The PDK used here is IHP SG13G2 with a modified .lib file: the timing, capacitance and power values were changed, while the .lef, .gds and wire RC files are unchanged. All results below are for the modified .lib, and differ from what the original PDK gives.

[src/rtl/counter_sequencer_pkg.sv]
// Shared definitions for the counter sequencer: FSM state encoding,
// command opcodes and the default counter width.
package counter_sequencer_pkg;

    localparam int DEFAULT_WIDTH = 4;

    typedef enum logic [1:0] {
        ST_IDLE = 2'd0,
        ST_RUN  = 2'd1,
        ST_DONE = 2'd2
    } state_t;

    localparam logic [1:0] OP_UP   = 2'b00;
    localparam logic [1:0] OP_DOWN = 2'b01;
    localparam logic [1:0] OP_LOAD = 2'b10;
    localparam logic [1:0] OP_NOP  = 2'b11;

    // Only up/down commands spend cycles in RUN; everything else completes at once.
    function automatic logic is_step_op(input logic [1:0] op);
        return (op == OP_UP) || (op == OP_DOWN);
    endfunction

endpackage

[src/rtl/updown_count_core.sv]
// Up/down counter datapath with parallel load and wrap-or-saturate stepping.
// o_sat_hit flags a step that was swallowed at a boundary in saturate mode.
module updown_count_core
    import counter_sequencer_pkg::*;
#(
    parameter int WIDTH = DEFAULT_WIDTH
) (
    input  logic             i_clk,
    input  logic             i_rst_n,
    input  logic             i_load,
    input  logic [WIDTH-1:0] i_load_val,
    input  logic             i_en,
    input  logic             i_up,
    input  logic             i_wrap,
    output logic [WIDTH-1:0] o_count,
    output logic             o_sat_hit
);

    logic [WIDTH-1:0] r_count;
    logic             w_at_max;
    logic             w_at_min;
    logic             w_blocked;

    assign w_at_max  = &r_count;
    assign w_at_min  = ~|r_count;
    assign w_blocked = i_en & ~i_wrap & (i_up ? w_at_max : w_at_min);

    // Wrapping falls out of plain modulo arithmetic; only saturation needs a guard.
    always_ff @(posedge i_clk or negedge i_rst_n) begin
        if (!i_rst_n) begin
            r_count <= '0;
        end else if (i_load) begin
            r_count <= i_load_val;
        end else if (i_en && !w_blocked) begin
            r_count <= i_up ? r_count + 1'b1 : r_count - 1'b1;
        end
    end

    assign o_count   = r_count;
    assign o_sat_hit = w_blocked;

endmodule

[src/rtl/counter_sequencer.sv]
// Command-driven counter sequencer: accepts up/down/load/nop commands in IDLE,
// steps the counter once per unpaused RUN cycle and pulses done for one cycle.
module counter_sequencer
    import counter_sequencer_pkg::*;
#(
    parameter int WIDTH = DEFAULT_WIDTH
) (
    input  logic             clk,
    input  logic             rst,
    input  logic             cmd_valid,
    output logic             cmd_ready,
    input  logic [1:0]       cmd_op,
    input  logic [WIDTH-1:0] cmd_len,
    input  logic             cmd_wrap,
    input  logic             pause,
    input  logic             abort,
    output logic [WIDTH-1:0] count,
    output logic             busy,
    output logic             done,
    output logic             sat
);

    state_t           r_state;
    state_t           w_next_state;
    logic [1:0]       r_op;
    logic             r_wrap;
    logic [WIDTH-1:0] r_remaining;
    logic             r_sat;

    logic             w_accept;
    logic             w_step;
    logic             w_last;
    logic             w_sat_hit;

    assign w_accept = cmd_valid & (r_state == ST_IDLE);
    assign w_step   = (r_state == ST_RUN) & ~abort & ~pause;
    assign w_last   = (r_remaining == WIDTH'(1));

    // Abort outranks both pause and completion while a command is active.
    always_comb begin
        w_next_state = r_state;
        case (r_state)
            ST_IDLE: begin
                if (w_accept) begin
                    w_next_state = (is_step_op(cmd_op) && (cmd_len != '0)) ? ST_RUN : ST_DONE;
                end
            end
            ST_RUN: begin
                if (abort) begin
                    w_next_state = ST_IDLE;
                end else if (!pause && w_last) begin
                    w_next_state = ST_DONE;
                end
            end
            ST_DONE: w_next_state = ST_IDLE;
            default: w_next_state = ST_IDLE;
        endcase
    end

    always_ff @(posedge clk or negedge rst) begin
        if (!rst) begin
            r_state     <= ST_IDLE;
            r_op        <= OP_NOP;
            r_wrap      <= 1'b0;
            r_remaining <= '0;
            r_sat       <= 1'b0;
        end else begin
            r_state <= w_next_state;
            if (w_accept) begin
                r_op        <= cmd_op;
                r_wrap      <= cmd_wrap;
                r_remaining <= is_step_op(cmd_op) ? cmd_len : '0;
                r_sat       <= 1'b0;
            end else begin
                if ((r_state == ST_RUN) && abort) begin
                    r_remaining <= '0;
                end else if (w_step) begin
                    r_remaining <= r_remaining - 1'b1;
                end
                if (w_sat_hit) begin
                    r_sat <= 1'b1;
                end
            end
        end
    end

    updown_count_core #(
        .WIDTH (WIDTH)
    ) u_core (
        .i_clk      (clk),
        .i_rst_n    (rst),
        .i_load     (w_accept & (cmd_op == OP_LOAD)),
        .i_load_val (cmd_len),
        .i_en       (w_step),
        .i_up       (r_op == OP_UP),
        .i_wrap     (r_wrap),
        .o_count    (count),
        .o_sat_hit  (w_sat_hit)
    );

    assign cmd_ready = (r_state == ST_IDLE);
    assign busy      = (r_state == ST_RUN);
    assign done      = (r_state == ST_DONE);
    assign sat       = r_sat;

endmodule

[config.mk]
export PLATFORM = ihp-sg13g2
export DESIGN_NAME = counter_sequencer
export DESIGN_NICKNAME = d
export VERILOG_FILES = /design/src/rtl/counter_sequencer_pkg.sv /design/src/rtl/updown_count_core.sv /design/src/rtl/counter_sequencer.sv
export SDC_FILE = /design/constraint.sdc
export NUM_CORES = 1
export LEC_CHECK = 0
export BUFFER_PORTS_ARGS = -buffer_cell sg13g2_buf_2
export CORE_AREA = 30 30 93 96
export DETAILED_ROUTE_END_ITERATION = 7
export DIE_AREA = 0 0 123 126
export LIB_FILES = /design/modified/sg13g2_stdcell_typ_1p20V_25C.lib
export SLEW_MARGIN = 30
export SYNTH_ARGS = -nofsm -noshare
export SYNTH_HDL_FRONTEND = slang
export SYNTH_SLANG_ARGS = --single-unit
[constraint.sdc]
create_clock -name clk -period 1.8 [get_ports clk]
set_input_delay 0.18 -clock clk [delete_from_list [all_inputs] [get_ports clk]]
set_output_delay 0.18 -clock clk [all_outputs]
set_load 0.02 [all_outputs]
[ihp-sg13g2_excerpts/config.mk]
# Some lines of ihp-sg13g2/config.mk
# The design's config.mk overrides what is set with ?=.
export DONT_USE_CELLS += \
sg13g2_lgcp_1 \
sg13g2_sighold \
sg13g2_slgcp_1 \
sg13g2_dfrbp_2
export CORE_MARGIN ?= 17.5
export PLACE_DENSITY ?= 0.65
export MIN_ROUTING_LAYER    ?= Metal2
export MAX_ROUTING_LAYER    ?= Metal5
[ihp-sg13g2_excerpts/tech.lef]
# Some lines of ihp-sg13g2/lef/sg13g2_tech.lef
LAYER Metal1
  TYPE ROUTING ;
  DIRECTION HORIZONTAL ;
  PITCH 0.42 ;
  WIDTH 0.16 ;
END Metal1
LAYER Metal2
  TYPE ROUTING ;
  DIRECTION VERTICAL ;
  PITCH 0.48 ;
  WIDTH 0.20 ;
END Metal2
LAYER Metal3
  TYPE ROUTING ;
  DIRECTION HORIZONTAL ;
  PITCH 0.42 ;
  WIDTH 0.20 ;
END Metal3
LAYER Metal4
  TYPE ROUTING ;
  DIRECTION VERTICAL ;
  PITCH 0.48 ;
  WIDTH 0.20 ;
END Metal4
LAYER Metal5
  TYPE ROUTING ;
  DIRECTION HORIZONTAL ;
  PITCH 0.42 ;
  WIDTH 0.20 ;
END Metal5
# Some lines of ihp-sg13g2/lef/sg13g2_stdcell.lef
SITE CoreSite
  CLASS CORE ;
  SIZE 0.48 BY 3.78 ;
END CoreSite
[ihp-sg13g2_excerpts/setRC.tcl]
# Some lines of ihp-sg13g2/setRC.tcl
# kohm/um and pF/um, for estimates until the routed wires are extracted.
set_layer_rc -layer Metal2 -resistance 2.53519E-03 -capacitance 1.69121E-04
set_layer_rc -layer Metal3 -resistance 1.54329E-03 -capacitance 1.82832E-04
set_layer_rc -layer Metal4 -resistance 6.31424E-04 -capacitance 1.66454E-04
set_layer_rc -layer Metal5 -resistance 6.84051E-04 -capacitance 8.57431E-05
set_wire_rc -signal -resistance 2.07259E-03 -capacitance 1.73072E-04
set_wire_rc -clock -resistance 2.48603E-03 -capacitance 1.44812E-04
[ihp-sg13g2_excerpts/modified/cells.lib]
/* Modified .lib (not the original IHP SG13G2 values) */
/* An excerpt, not the whole library; the values are the modified ones that the flow read. Cells:
   for some kinds of gate, the type with the most total area after synthesis of run 1. Some cells of
   the worst setup path after layout of run 1 are included. Some of that path's arcs have their
   delay table, with only the index points near the path's slews and loads. Where several tables fit
   an arc's edges, the slowest sets its delay; tables that set no delay on this path are left out.
   The other tables are samples, cut to their first index points. Other cells, attributes and tables
   are omitted. */
/* /design/modified/sg13g2_stdcell_typ_1p20V_25C.lib (modified) */
library (sg13g2_stdcell_typ_1p20V_25C) {
  delay_model : table_lookup;
  capacitive_load_unit (1,pf);
  leakage_power_unit : "1pW";
  time_unit : "1ns";
  voltage_unit : "1V";
  nom_voltage : 1.2;
  power_lut_template (POWER_7x7ds1) {
    variable_1 : input_transition_time;
    variable_2 : total_output_net_capacitance;
  }
  lu_table_template (TIMING_DELAY_7x7ds1) {
    variable_1 : input_net_transition;
    variable_2 : total_output_net_capacitance;
  }
  power_lut_template (passive_POWER_7x1ds1) {
    variable_1 : input_transition_time;
  }
  cell (sg13g2_a21oi_1) {
    area : 9.072;
    cell_leakage_power : 70.9757;
    pin (Y) {
      direction : "output";
      function : "!((A1*A2)+B1)";
      max_capacitance : 0.3;
    }
    pin (A1) {
      direction : "input";
      capacitance : 0.00343587;
      rise_capacitance : 0.00340395;
      fall_capacitance : 0.00346779;
    }
    pin (A2) {
      direction : "input";
      capacitance : 0.00347642;
      rise_capacitance : 0.00352923;
      fall_capacitance : 0.0034236;
    }
    pin (B1) {
      direction : "input";
      capacitance : 0.00328125;
      rise_capacitance : 0.00336163;
      fall_capacitance : 0.00320088;
    }
  }
  cell (sg13g2_a22oi_1) {
    area : 10.8486;
    pin (Y) {
      direction : "output";
      function : "!((A1*A2)+(B1*B2))";
      max_capacitance : 0.3;
      timing () {
        related_pin : "B2";
        timing_sense : negative_unate;
        timing_type : combinational;
        when : "(A1 * !A2)";
        cell_rise (TIMING_DELAY_7x7ds1) {
          index_1 ("0.0186, 0.0966, 0.174, 0.3294");
          index_2 ("0.001, 0.0234, 0.039");
          values ( \
            "0.0679388, 0.251996, 0.37716", \
            "0.106638, 0.301148, 0.426797", \
            "0.131216, 0.348013, 0.474923", \
            "0.164422, 0.431259, 0.569926" \
          );
        }
      }
    }
    pin (A1) {
      direction : "input";
      capacitance : 0.00353812;
      rise_capacitance : 0.00351185;
      fall_capacitance : 0.00356438;
    }
    pin (A2) {
      direction : "input";
      capacitance : 0.00352909;
      rise_capacitance : 0.00358765;
      fall_capacitance : 0.00347054;
    }
    pin (B1) {
      direction : "input";
      capacitance : 0.00346317;
      rise_capacitance : 0.00361956;
      fall_capacitance : 0.0033068;
    }
    pin (B2) {
      direction : "input";
      capacitance : 0.00343754;
      rise_capacitance : 0.00350982;
      fall_capacitance : 0.00336528;
    }
  }
  cell (sg13g2_and2_1) {
    area : 9.072;
    cell_leakage_power : 75.6855;
    pin (X) {
      direction : "output";
      function : "(A*B)";
      max_capacitance : 0.3;
      timing () {
        related_pin : "A";
        timing_sense : positive_unate;
        timing_type : combinational;
        cell_rise (TIMING_DELAY_7x7ds1) {
          index_1 ("0.0186, 0.0966, 0.174");
          index_2 ("0.001, 0.0234");
          values ( \
            "0.102098, 0.208026", \
            "0.15167, 0.259097", \
            "0.184201, 0.2929" \
          );
        }
      }
    }
    pin (A) {
      direction : "input";
      capacitance : 0.00355958;
      rise_capacitance : 0.00356212;
      fall_capacitance : 0.00355704;
    }
    pin (B) {
      direction : "input";
      capacitance : 0.00355057;
      rise_capacitance : 0.0036253;
      fall_capacitance : 0.00347584;
    }
  }
  cell (sg13g2_buf_1) {
    area : 7.2576;
    pin (X) {
      direction : "output";
      function : "A";
      max_capacitance : 0.3;
      timing () {
        related_pin : "A";
        timing_sense : positive_unate;
        timing_type : combinational;
        cell_rise (TIMING_DELAY_7x7ds1) {
          index_1 ("0.0186, 0.0966");
          index_2 ("0.001, 0.0234");
          values ( \
            "0.0631201, 0.14645", \
            "0.105377, 0.18952" \
          );
        }
      }
    }
    pin (A) {
      direction : "input";
      capacitance : 0.00310084;
      rise_capacitance : 0.00314104;
      fall_capacitance : 0.00306065;
    }
  }
  cell (sg13g2_buf_4) {
    area : 14.5152;
    pin (X) {
      direction : "output";
      function : "A";
      max_capacitance : 1.2;
      timing () {
        related_pin : "A";
        timing_sense : positive_unate;
        timing_type : combinational;
        cell_rise (TIMING_DELAY_7x7ds1) {
          index_1 ("0.0966, 0.174, 0.3294");
          index_2 ("0.001, 0.0936, 0.156");
          values ( \
            "0.142954, 0.24048, 0.296097", \
            "0.180428, 0.281094, 0.336497", \
            "0.23624, 0.343722, 0.397722" \
          );
        }
      }
    }
    pin (A) {
      direction : "input";
      capacitance : 0.00507195;
      rise_capacitance : 0.0052871;
      fall_capacitance : 0.0048568;
    }
  }
  cell (sg13g2_dfrbpq_1) {
    area : 48.9888;
    cell_leakage_power : 347.151;
    pin (Q) {
      direction : "output";
      function : "IQ";
      max_capacitance : 0.3;
      timing () {
        related_pin : "CLK";
        timing_sense : non_unate;
        timing_type : rising_edge;
        cell_fall (TIMING_DELAY_7x7ds1) {
          index_1 ("0.0966, 0.174");
          index_2 ("0.039, 0.0648");
          values ( \
            "0.337924, 0.406441", \
            "0.368183, 0.436679" \
          );
        }
      }
    }
    pin (CLK) {
      direction : "input";
      capacitance : 0.00387755;
      rise_capacitance : 0.00415709;
      fall_capacitance : 0.00355142;
      internal_power () {
        rise_power (passive_POWER_7x1ds1) {
          index_1 ("0.0186, 0.0966");
          values ( \
            "0.0128143, 0.0123662" \
          );
        }
      }
    }
    pin (D) {
      direction : "input";
      capacitance : 0.00198747;
      rise_capacitance : 0.00197334;
      fall_capacitance : 0.00200161;
    }
    pin (RESET_B) {
      direction : "input";
      capacitance : 0.00712132;
      rise_capacitance : 0.00713523;
      fall_capacitance : 0.00710973;
    }
    ff (IQ,IQN) {
      clear : "RESET_B'";
      clocked_on : "CLK";
      next_state : "D";
    }
  }
  cell (sg13g2_inv_1) {
    area : 5.4432;
    cell_leakage_power : 28.3514;
    pin (Y) {
      direction : "output";
      function : "!(A)";
      max_capacitance : 0.3;
      timing () {
        related_pin : "A";
        timing_sense : negative_unate;
        timing_type : combinational;
        cell_rise (TIMING_DELAY_7x7ds1) {
          index_1 ("0.0186, 0.0966");
          index_2 ("0.001, 0.0234, 0.039");
          values ( \
            "0.0248833, 0.102725, 0.155046", \
            "0.0481984, 0.154129, 0.208534" \
          );
        }
      }
    }
    pin (A) {
      direction : "input";
      capacitance : 0.00361299;
      rise_capacitance : 0.00367819;
      fall_capacitance : 0.00354779;
    }
  }
  cell (sg13g2_mux2_1) {
    area : 18.144;
    cell_leakage_power : 110.853;
    pin (X) {
      direction : "output";
      function : "(!S*A0)+(S*A1)";
      max_capacitance : 0.3;
      timing () {
        related_pin : "A0";
        timing_sense : positive_unate;
        timing_type : combinational;
        cell_rise (TIMING_DELAY_7x7ds1) {
          index_1 ("0.0186, 0.0966, 0.174");
          index_2 ("0.001, 0.0234");
          values ( \
            "0.114311, 0.216491", \
            "0.165695, 0.268357", \
            "0.200662, 0.304616" \
          );
        }
      }
    }
    pin (A0) {
      direction : "input";
      capacitance : 0.00344788;
      rise_capacitance : 0.00350053;
      fall_capacitance : 0.00339522;
    }
    pin (A1) {
      direction : "input";
      capacitance : 0.00357692;
      rise_capacitance : 0.00362936;
      fall_capacitance : 0.00352448;
    }
    pin (S) {
      direction : "input";
      capacitance : 0.00626238;
      rise_capacitance : 0.00631977;
      fall_capacitance : 0.006205;
    }
  }
  cell (sg13g2_nand3_1) {
    area : 9.072;
    pin (Y) {
      direction : "output";
      function : "!(A*B*C)";
      max_capacitance : 0.3;
      timing () {
        related_pin : "B";
        timing_sense : negative_unate;
        timing_type : combinational;
        cell_fall (TIMING_DELAY_7x7ds1) {
          index_1 ("0.0186, 0.0966");
          index_2 ("0.001, 0.0234");
          values ( \
            "0.08637, 0.305602", \
            "0.128467, 0.361365" \
          );
        }
      }
    }
    pin (A) {
      direction : "input";
      capacitance : 0.00443485;
      rise_capacitance : 0.00449024;
      fall_capacitance : 0.00437945;
    }
    pin (B) {
      direction : "input";
      capacitance : 0.00463461;
      rise_capacitance : 0.00479696;
      fall_capacitance : 0.00447227;
    }
    pin (C) {
      direction : "input";
      capacitance : 0.00458792;
      rise_capacitance : 0.00477438;
      fall_capacitance : 0.00440146;
    }
  }
  cell (sg13g2_nand4_1) {
    area : 10.8864;
    cell_leakage_power : 44.8702;
    pin (Y) {
      direction : "output";
      function : "!(A*B*C*D)";
      max_capacitance : 0.3;
      internal_power () {
        related_pin : "D";
        rise_power (POWER_7x7ds1) {
          index_1 ("0.0186, 0.0966");
          index_2 ("0.001, 0.0234");
          values ( \
            "0.00261076, 0.00256882", \
            "0.00238458, 0.00247576" \
          );
        }
      }
    }
    pin (A) {
      direction : "input";
      capacitance : 0.00442139;
      rise_capacitance : 0.0044698;
      fall_capacitance : 0.00437295;
    }
    pin (B) {
      direction : "input";
      capacitance : 0.00463592;
      rise_capacitance : 0.00478475;
      fall_capacitance : 0.00448708;
    }
    pin (C) {
      direction : "input";
      capacitance : 0.00466477;
      rise_capacitance : 0.00483317;
      fall_capacitance : 0.00449637;
    }
    pin (D) {
      direction : "input";
      capacitance : 0.00461898;
      rise_capacitance : 0.00480676;
      fall_capacitance : 0.00443123;
    }
  }
  cell (sg13g2_nor2_1) {
    area : 7.2576;
    cell_leakage_power : 43.9495;
    pin (Y) {
      direction : "output";
      function : "!(A+B)";
      max_capacitance : 0.3;
      internal_power () {
        related_pin : "B";
        rise_power (POWER_7x7ds1) {
          index_1 ("0.0186, 0.0966");
          index_2 ("0.001, 0.0234, 0.039");
          values ( \
            "0.00167468, 0.00198792, 0.0019898", \
            "0.00161214, 0.00179802, 0.00182465" \
          );
        }
      }
    }
    pin (A) {
      direction : "input";
      capacitance : 0.00437858;
      rise_capacitance : 0.00433754;
      fall_capacitance : 0.00441962;
    }
    pin (B) {
      direction : "input";
      capacitance : 0.00420345;
      rise_capacitance : 0.00430959;
      fall_capacitance : 0.00409729;
    }
  }
  cell (sg13g2_nor2b_1) {
    area : 9.072;
    pin (Y) {
      direction : "output";
      function : "!(A+!B_N)";
      max_capacitance : 0.3;
      timing () {
        related_pin : "A";
        timing_sense : negative_unate;
        timing_type : combinational;
        cell_fall (TIMING_DELAY_7x7ds1) {
          index_1 ("0.174, 0.3294");
          index_2 ("0.001, 0.0234");
          values ( \
            "0.0724601, 0.20502", \
            "0.0914499, 0.27338" \
          );
        }
      }
    }
    pin (A) {
      direction : "input";
      capacitance : 0.00420981;
      rise_capacitance : 0.00431623;
      fall_capacitance : 0.0041034;
    }
    pin (B_N) {
      direction : "input";
      capacitance : 0.00326294;
      rise_capacitance : 0.00330643;
      fall_capacitance : 0.00321947;
    }
  }
  cell (sg13g2_o21ai_1) {
    area : 9.072;
    cell_leakage_power : 92.4472;
    pin (Y) {
      direction : "output";
      function : "!((A1+A2)*B1)";
      max_capacitance : 0.3;
      timing () {
        related_pin : "A1";
        timing_sense : negative_unate;
        timing_type : combinational;
        cell_rise (TIMING_DELAY_7x7ds1) {
          index_1 ("0.0186, 0.0966, 0.174");
          index_2 ("0.001, 0.0234");
          values ( \
            "0.0848887, 0.284006", \
            "0.121092, 0.325161", \
            "0.144633, 0.360382" \
          );
        }
      }
    }
    pin (A1) {
      direction : "input";
      capacitance : 0.00343898;
      rise_capacitance : 0.00353346;
      fall_capacitance : 0.0033445;
    }
    pin (A2) {
      direction : "input";
      capacitance : 0.00340741;
      rise_capacitance : 0.00359809;
      fall_capacitance : 0.00321673;
    }
    pin (B1) {
      direction : "input";
      capacitance : 0.00327382;
      rise_capacitance : 0.00336561;
      fall_capacitance : 0.00318203;
    }
  }
  cell (sg13g2_or4_1) {
    area : 14.5152;
    cell_leakage_power : 96.805;
    pin (X) {
      direction : "output";
      function : "(A+B+C+D)";
      max_capacitance : 0.3;
      timing () {
        related_pin : "A";
        timing_sense : positive_unate;
        timing_type : combinational;
        cell_rise (TIMING_DELAY_7x7ds1) {
          index_1 ("0.0186, 0.0966, 0.174");
          index_2 ("0.001, 0.0234");
          values ( \
            "0.086464, 0.175604", \
            "0.141606, 0.230551", \
            "0.179711, 0.270236" \
          );
        }
      }
    }
    pin (A) {
      direction : "input";
      capacitance : 0.00274312;
      rise_capacitance : 0.00275708;
      fall_capacitance : 0.00272916;
    }
    pin (B) {
      direction : "input";
      capacitance : 0.00264698;
      rise_capacitance : 0.00268419;
      fall_capacitance : 0.00260978;
    }
    pin (C) {
      direction : "input";
      capacitance : 0.00261225;
      rise_capacitance : 0.00266629;
      fall_capacitance : 0.00255823;
    }
    pin (D) {
      direction : "input";
      capacitance : 0.00252523;
      rise_capacitance : 0.00263576;
      fall_capacitance : 0.00241469;
    }
  }
  cell (sg13g2_xnor2_1) {
    area : 14.5152;
    cell_leakage_power : 99.3312;
    pin (Y) {
      direction : "output";
      function : "!(A^B)";
      max_capacitance : 0.3;
      timing () {
        related_pin : "A";
        timing_sense : non_unate;
        timing_type : combinational;
        cell_rise (TIMING_DELAY_7x7ds1) {
          index_1 ("0.0186, 0.0966");
          index_2 ("0.001, 0.0234, 0.039");
          values ( \
            "0.0495005, 0.169638, 0.251476", \
            "0.0745634, 0.198911, 0.28108" \
          );
        }
      }
    }
    pin (A) {
      direction : "input";
      capacitance : 0.00612775;
      rise_capacitance : 0.00616393;
      fall_capacitance : 0.00609157;
    }
    pin (B) {
      direction : "input";
      capacitance : 0.00554626;
      rise_capacitance : 0.00556947;
      fall_capacitance : 0.00552304;
    }
  }
}
Results with the modified .lib:
### Cells and area after synthesis of run 1, for the excerpt's cell types

Cells by type
* dfrbpq_1: number 14, total area 685.8 um2
* nand4_1: number 6, total area 65.3 um2
* nor2_1: number 9, total area 65.3 um2
* a21oi_1: number 7, total area 63.5 um2
* mux2_1: number 3, total area 54.4 um2
* nand3_1: number 6, total area 54.4 um2
* o21ai_1: number 6, total area 54.4 um2
* and2_1: number 5, total area 45.4 um2
* xnor2_1: number 3, total area 43.5 um2
* nor2b_1: number 4, total area 36.3 um2
* inv_1: number 6, total area 32.7 um2
* a22oi_1: number 2, total area 21.7 um2
* or4_1: number 1, total area 14.5 um2
* other types (13): number 28, total area 306.6 um2
* all cells: number 100, total area 1544.0 um2

### Worst setup path after layout of run 1, arc by arc

Extracted parasitics: loads include the wires, and delays are computed at the effective capacitance, not at the whole load.

* kind: register to register
* launch clock arrival: 0.2611 ns

Arc by arc
* dfrbpq_1: timing arc CLK -> Q, transitions rise -> fall, wire delay to the input 0.0000 ns, input transition 0.1307 ns, load capacitance 0.0432 pF, arc delay 0.3623 ns
* nor4_2: timing arc B -> Y, transitions fall -> rise, wire delay to the input 0.0004 ns, input transition 0.1646 ns, load capacitance 0.0178 pF, arc delay 0.3314 ns
* buf_4: timing arc A -> X, transitions rise -> rise, wire delay to the input 0.0003 ns, input transition 0.2753 ns, load capacitance 0.0502 pF, arc delay 0.2723 ns
* buf_1: timing arc A -> X, transitions rise -> rise, wire delay to the input 0.0009 ns, input transition 0.0921 ns, load capacitance 0.0098 pF, arc delay 0.1361 ns
* nand3_1: timing arc B -> Y, transitions rise -> fall, wire delay to the input 0.0000 ns, input transition 0.0638 ns, load capacitance 0.0063 pF, arc delay 0.1646 ns
* a22oi_1: timing arc B2 -> Y, transitions fall -> rise, wire delay to the input 0.0000 ns, input transition 0.1488 ns, load capacitance 0.0070 pF, arc delay 0.1789 ns
* nor2b_1: timing arc A -> Y, transitions rise -> fall, wire delay to the input 0.0001 ns, input transition 0.1884 ns, load capacitance 0.0042 pF, arc delay 0.0936 ns

* arrival time: 1.8021 ns
* required time: 1.9182 ns
* setup slack: 0.1160 ns

Results with the modified .lib:
==> results of run 1 <==
metal layers:
metal	vias to the layer above	GRT usage	part of all wire
Metal1	435	-	-
Metal2	385	0.08127	0.51
Metal3	21	0.04840	0.47
Metal4	0	0	0.024
Metal5	-	0	0
cell usage after synthesis (2+ instances only):
master,instances,area [sq um]
xnor2_1,3,43.55
inv_1,6,32.66
nor4_1,4,43.55
nor2b_1,4,36.29
nor2_1,9,65.32
dfrbpq_1,14,685.8
nand2b_1,3,27.22
mux2_1,3,54.43
nand2_1,8,58.06
nand3_1,6,54.43
a221oi_1,2,29.03
a21oi_1,7,63.50
o21ai_1,6,54.43
a21o_1,2,25.40
and2_1,5,45.36
nand3b_1,2,25.40
a22oi_1,2,21.70
nand4_1,6,65.32
logic make-up after synthesis:
logic type,Yosys count,share of synthesized area
DFF,14,0.4442
buffers and inverters,7,0.02820
xor gates and xnor gates,4,0.03760
muxes,4,0.04818
AOI/OAI and AO/OA,19,0.1257
and+or+nand+nor,52,0.3161
how the worst max path moves through the flow:
stage | from | to | slack (ns) | cells past startpoint
final | r_state[1] | r_remaining[2] | 0.12 | 6
after global routing | r_state[1] | r_remaining[2] | 0.006 | 6
after CTS | r_state[0] | r_remaining[2] | 0.05 | 7
after detailed placement | r_state[0] | u_core.o_count[2] | 0.02 | 6
after global placement | r_state[0] | u_core.o_count[2] | 0.05 | 6
after floorplan | r_state[0] | u_core.o_count[3] | 0.01 | 5
report_power, final:
| group | internal, W | total [W] | switching, W |
|---|---|---|---|
| combinational | 0.000115 | 0.000289 | 0.000174 |
| clock | 0.0000208 | 0.0000998 | 0.0000790 |
| sequential | 0.000607 | 0.000687 | 0.0000803 |
what timing repair did:
| item | CTS | global route |
|---|---|---|
| hold buffers | 0 | 0 |
| pin swaps | 0 | 0 |
| gates resized for setup | 1 | 2 |
| endpoints found under the setup margin | 3 | 3 |
cell type report:
| type | count | area [sq um] |
|---|---|---|
| fill | 258 | 2185 |
| multi-input combinational | 79 | 818.3 |
| sequential | 14 | 687.7 |
| timing repair buffer | 28 | 248.6 |
| inverter | 7 | 43.55 |
| clock buffer | 3 | 27.22 |
flip-flops by register name, summed over array words and instances, names as in the netlist:
name	cells
u_core.o_count	4
r_op	2
r_wrap	1
r_state	2
sat	1
r_remaining	4
stage by stage:
step / cells / worst slack, ns / hold WS, ns
5_1_grt: 131 / 0.006114 / 0.09531
3_3_place_gp: 128 / 0.04983 / 0.3740
6_report: 131 / 0.1160 / 0.1013
3_5_place_dp: 128 / 0.01589 / 0.3856
2_1_floorplan: 100 / 0.01430 / 0.2894
4_1_cts: 131 / 0.05485 / 0.09724
==> impl_metrics.py, run 1 <==
metrics = {
    "floorplan": {
        "start_util": 0.3851,
        "taps": 0,
        "die_area_sq_mm": 0.01550,
        "rows": 17,
        "io_pins": 20,
        "floorplan.die.height_um": 126,
        "die_x_um": 123,
        "core_area_sq_mm": 0.004010,
    },
    "sta": {
        "setup_viol": 0,
        "fmax_mhz": 593.8,
        "slew_headroom": 0.8734,
        "tns_ns": 0,
        "drv_fanout": 0,
        "skew_ns": 0.01670,
        "fin_crit_ns": 1.684,
        "rsz0062_at_grt": "false",
        "min_period_over_period": 0.9355,
        "worst_slew_pin_slew_ns": 0.3174,
        "slew_violations": 0,
        "hold_viol_final": 0,
    },
    "grt": {
        "grt_max_degree": 9,
        "grt_pass1_vias": 833,
        "grt_first_pass_wirelength_mm": 5.493,
        "antenna_found_initial": 0,
        "overflow": 0,
        "grt_usage": 0.03138,
    },
    "critical_path": {
        "r2r_start": "r_state[1]",
        "r2r_slack_ns": 0.12,
        "crit_family": "simple AND/OR/NAND/NOR gates",
        "critPathMaxStageDelay_ns": 0.36,
        "crit_chain": "nor4_2, buf_4, buf_1, nand3_1, a22oi_1, nor2b_1",
        "crit_buf_inv": 2,
        "worst-setup-path-type": "reg -> reg",
        "critPathCaptureType": "register",
        "cp-start-kind": "register",
        "r2r_cells": 6,
        "crit_path_max_fanout": 8,
        "r2r-end": "r_remaining[2]",
        "cp_slowest_cell": "dfrbpq_1",
        "cp.arrival_ns": 1.80,
        "cp_data_required_time_ns": 1.92,
    },
    "logic_synthesis": {
        "syn_area_per_cell_sq_um": 15.44,
        "ys.flop_type": "dfrbpq_1",
        "ys_seq_area_frac": 0.4442,
        "synth_area_sq_mm": 0.001544,
        "yosys.cell_types.count": 26,
        "netlist_instances": 100,
        "ys_ff_latch": 14,
        "yosys_warnings": 1,
        "syn_nets": 112,
    },
    "clock_network": {
        "clock_latency_ns": 0.26,
        "cts.sinks": 14,
        "clkTransAtPathRegs_ns": 0.13,
        "postCtsSetupBuffers": 0,
        "numCtsBuffers": 3,
        "cts-root-buf": "buf_2",
        "cts_max_level": 1,
        "cts_tree": "done",
        "clock_path_buffers": 2,
    },
    "power": {
        "p_total_w": 0.001076,
        "cellPowerDensity_mw_per_mm2": 589.4,
        "power_leakage_nw": 110.7,
        "vdd_drop_max_mv": 5.594,
    },
    "worst_hold_path": {
        "holdPathEnd": "r_op[0]",
        "min-delay-start": "cmd_op[0]",
        "worstHoldPathCells": 2,
        "hold_path.class": "in -> reg",
    },
    "layout": {
        "stdcell_area_sq_mm": 0.001825,
        "finalNetCount": 145,
        "num_antenna_cells": 0,
        "final_cell_mix": "buf_2 (24), dfrbpq_1 (13), nor2_1 (8), nand2_1 (8), a21oi_1 (7)",
        "utilization": 0.4552,
        "synthToLayoutAreaGrowth_pct": 18.21,
        "drive_above_1_share": 0.2290,
        "layout_commonest_cell": "buf_2",
    },
    "routing": {
        "routed-wl-metal3_mm": 1.631,
        "wirelength_mm": 3.487,
        "via_count": 841,
        "post_drt_wl_per_cell_um": 26.62,
        "wl_metal2_mm": 1.770,
        "ant_nets": 0,
        "drc_errors": 0,
        "via_per_inst": 6.420,
        "route.metal4.wl_um": 85,
        "drt_iter0_markers": 40,
        "firstDrtPassIters": 4,
    },
    "place": {
        "place.detailed.hpwl_mm": 2.836,
        "io_buffers": 19,
        "postPlaceCellArea_sq_mm": 0.001789,
        "gp_congestion": 0.4957,
    },
    "job": {
        "cap_violations": 0,
    },
    "outcome": {
        "status": "complete, no violations",
    },
}
Power figures use the tool's default switching activity.
==> inputs of run 2 (changes only) <==
==> constraint.sdc (replaced) <==
create_clock -name clk -period 1.8 [get_ports clk]
set_input_delay 0.27 -clock clk [delete_from_list [all_inputs] [get_ports clk]]
set_output_delay 0.27 -clock clk [all_outputs]
set_load 0.02 [all_outputs]
Results with the modified .lib:
==> run 2 against run 1 <==
Net effect:
- via count fell by 2.9%
- combinational power fell by 5%
- core utilization fell by 0.18 points
- critical path depth fell by 1
- register-to-register slack barely moved
- fmax rose by 0.72%
- clock skew fell by 0.0041 ns
- design area fell by 0.40%
- sequential power rose by 1%
- highest routed layer unchanged
==> impl_metrics.py, run 2 (synthesis results as in run 1) <==
metrics = {
    "outcome": {
        "status": "complete, no violations",
    },
    "clock_network": {
        "clkTransAtPathRegs_ns": 0.13,
        "cts_max_level": 1,
        "cts.sinks": 14,
        "clock_path_buffers": 2,
        "cts_tree": "done",
        "clock_latency_ns": 0.26,
        "cts-root-buf": "buf_2",
        "numCtsBuffers": 3,
    },
    "layout": {
        "synthToLayoutAreaGrowth_pct": 17.74,
        "finalNetCount": 145,
        "drive_above_1_share": 0.2214,
        "num_antenna_cells": 0,
        "layout_commonest_cell": "buf_2",
        "final_cell_mix": "buf_2 (24), dfrbpq_1 (13), nor2_1 (8), nand2_1 (8)",
        "utilization": 0.4534,
    },
    "sta": {
        "hold_viol_final": 0,
        "setup_viol": 0,
        "fmax_mhz": 598.1,
        "fin_crit_ns": 1.672,
        "min_period_over_period": 0.9289,
        "drv_fanout": 0,
        "tns_ns": 0,
        "rsz0062_at_grt": "false",
        "skew_ns": 0.01255,
        "slew_headroom": 0.8596,
        "hold_slack_ns": 0.1921,
        "worst_slew_pin_slew_ns": 0.3521,
        "slew_violations": 0,
    },
    "place": {
        "place.detailed.hpwl_mm": 2.722,
        "gp_congestion": 0.4950,
        "io_buffers": 19,
    },
    "floorplan": {
        "start_util": 0.3851,
        "io_pins": 20,
        "die_x_um": 123,
        "core_area_sq_mm": 0.004010,
        "rows": 17,
        "taps": 0,
        "die_area_sq_mm": 0.01550,
        "floorplan.die.height_um": 126,
    },
    "grt": {
        "metal4_usage": 0,
        "grt_first_pass_wirelength_mm": 5.176,
        "grt_pass1_vias": 847,
        "grt_usage": 0.02970,
        "busiest_layer": "Metal2",
        "antenna_found_initial": 0,
        "grtUsagemetal2": 0.07021,
        "grt_max_degree": 9,
        "overflow": 0,
        "grt_use_metal3": 0.05088,
    },
    "power": {
        "p_seq_frac": 0.652,
        "p_sw_w": 0.0003242,
        "vdd_drop_max_mv": 3.144,
        "power_leakage_nw": 112.9,
        "clkPwrFrac": 0.091,
        "internal-power_w": 0.0007429,
        "cellPowerDensity_mw_per_mm2": 587.0,
        "p_total_w": 0.001067,
        "p_comb_frac": 0.257,
        "swShare": 0.3037,
    },
    "critical_path": {
        "cp.arrival_ns": 1.78,
        "cp_data_required_time_ns": 1.91,
        "worst-setup-path-type": "reg -> reg",
        "cp-start-kind": "register",
        "crit_path_max_fanout": 5,
        "critPathCaptureType": "register",
    },
    "routing": {
        "firstDrtPassIters": 4,
        "post_drt_wl_per_cell_um": 25.01,
        "via_count": 817,
        "drc_errors": 0,
        "via_per_inst": 6.237,
        "wirelength_mm": 3.276,
        "ant_nets": 0,
        "drt_iter0_markers": 37,
    },
    "job": {
        "cap_violations": 0,
    },
    "worst_hold_path": {
        "hold_path.class": "in -> reg",
    },
}
## run 2: routing by layer
layer,routed length [um],part of all wire,vias up
Metal5,0,0,-
Metal1,-,-,437
Metal2,1687,0.51,366
Metal3,1554,0.47,14
Metal4,35,0.011,0
## run 2: final timing paths
kind	end	slack (ns)	from	cells after the start
max in group asynchronous	sat	1.13	rst	2
min reg2reg	sat	0.41	sat	2
max	u_core.o_count[3]	0.13	r_state[0]	5
min	r_op[0]	0.19	cmd_op[0]	2
max reg2reg	u_core.o_count[3]	0.13	r_state[0]	5
min in group asynchronous	r_remaining[3]	0.34	rst	1
## run 2: layout make-up
cell class | count | area [sq um]
flip-flops and latches | 14 | 687.7
fillers | 256 | 2192
clock buffers | 3 | 27.22
inverters | 7 | 43.55
multi-input cells | 79 | 818.3
repair buffers | 28 | 241.3
## run 2: what timing repair did
item / CTS / global route
hold endpoints to repair: 0 / 0
resized for setup: 0 / 1
hold buffers: 0 / 0
endpoints found under the setup margin: 0 / 2
setup buffers: 0 / 0
## run 2: power by group through the flow
stage / logic (W) / clock network (W) / registers (W)
finish: 0.000274 / 0.0000973 / 0.000696
global route: 0.000305 / 0.000111 / 0.000706
CTS: 0.000278 / 0.0000998 / 0.000694
detailed placement: 0.000276 / 0 / 0.000707
global placement: 0.000271 / 0 / 0.000706
floorplan: 0.000171 / 0 / 0.000713
## run 2: metrics by stage
step / cell area (sq um) / setup WS (ns) / instances
2_1_floorplan: 1548 / 0.01430 / 100
3_3_place_gp: 1789 / 0.1878 / 128
3_5_place_dp: 1789 / 0.1423 / 128
4_1_cts: 1816 / 0.1166 / 131
5_1_grt: 1818 / 0.001785 / 131
6_report: 1818 / 0.1280 / 131
## run 2: worst max-delay path, cell delays in order (launching register included)
cell      delay, ns
dfrbpq_1       0.39
inv_4          0.08
nor4_2         0.29
nand3_1        0.41
nand2_1        0.16
nand4_1        0.19
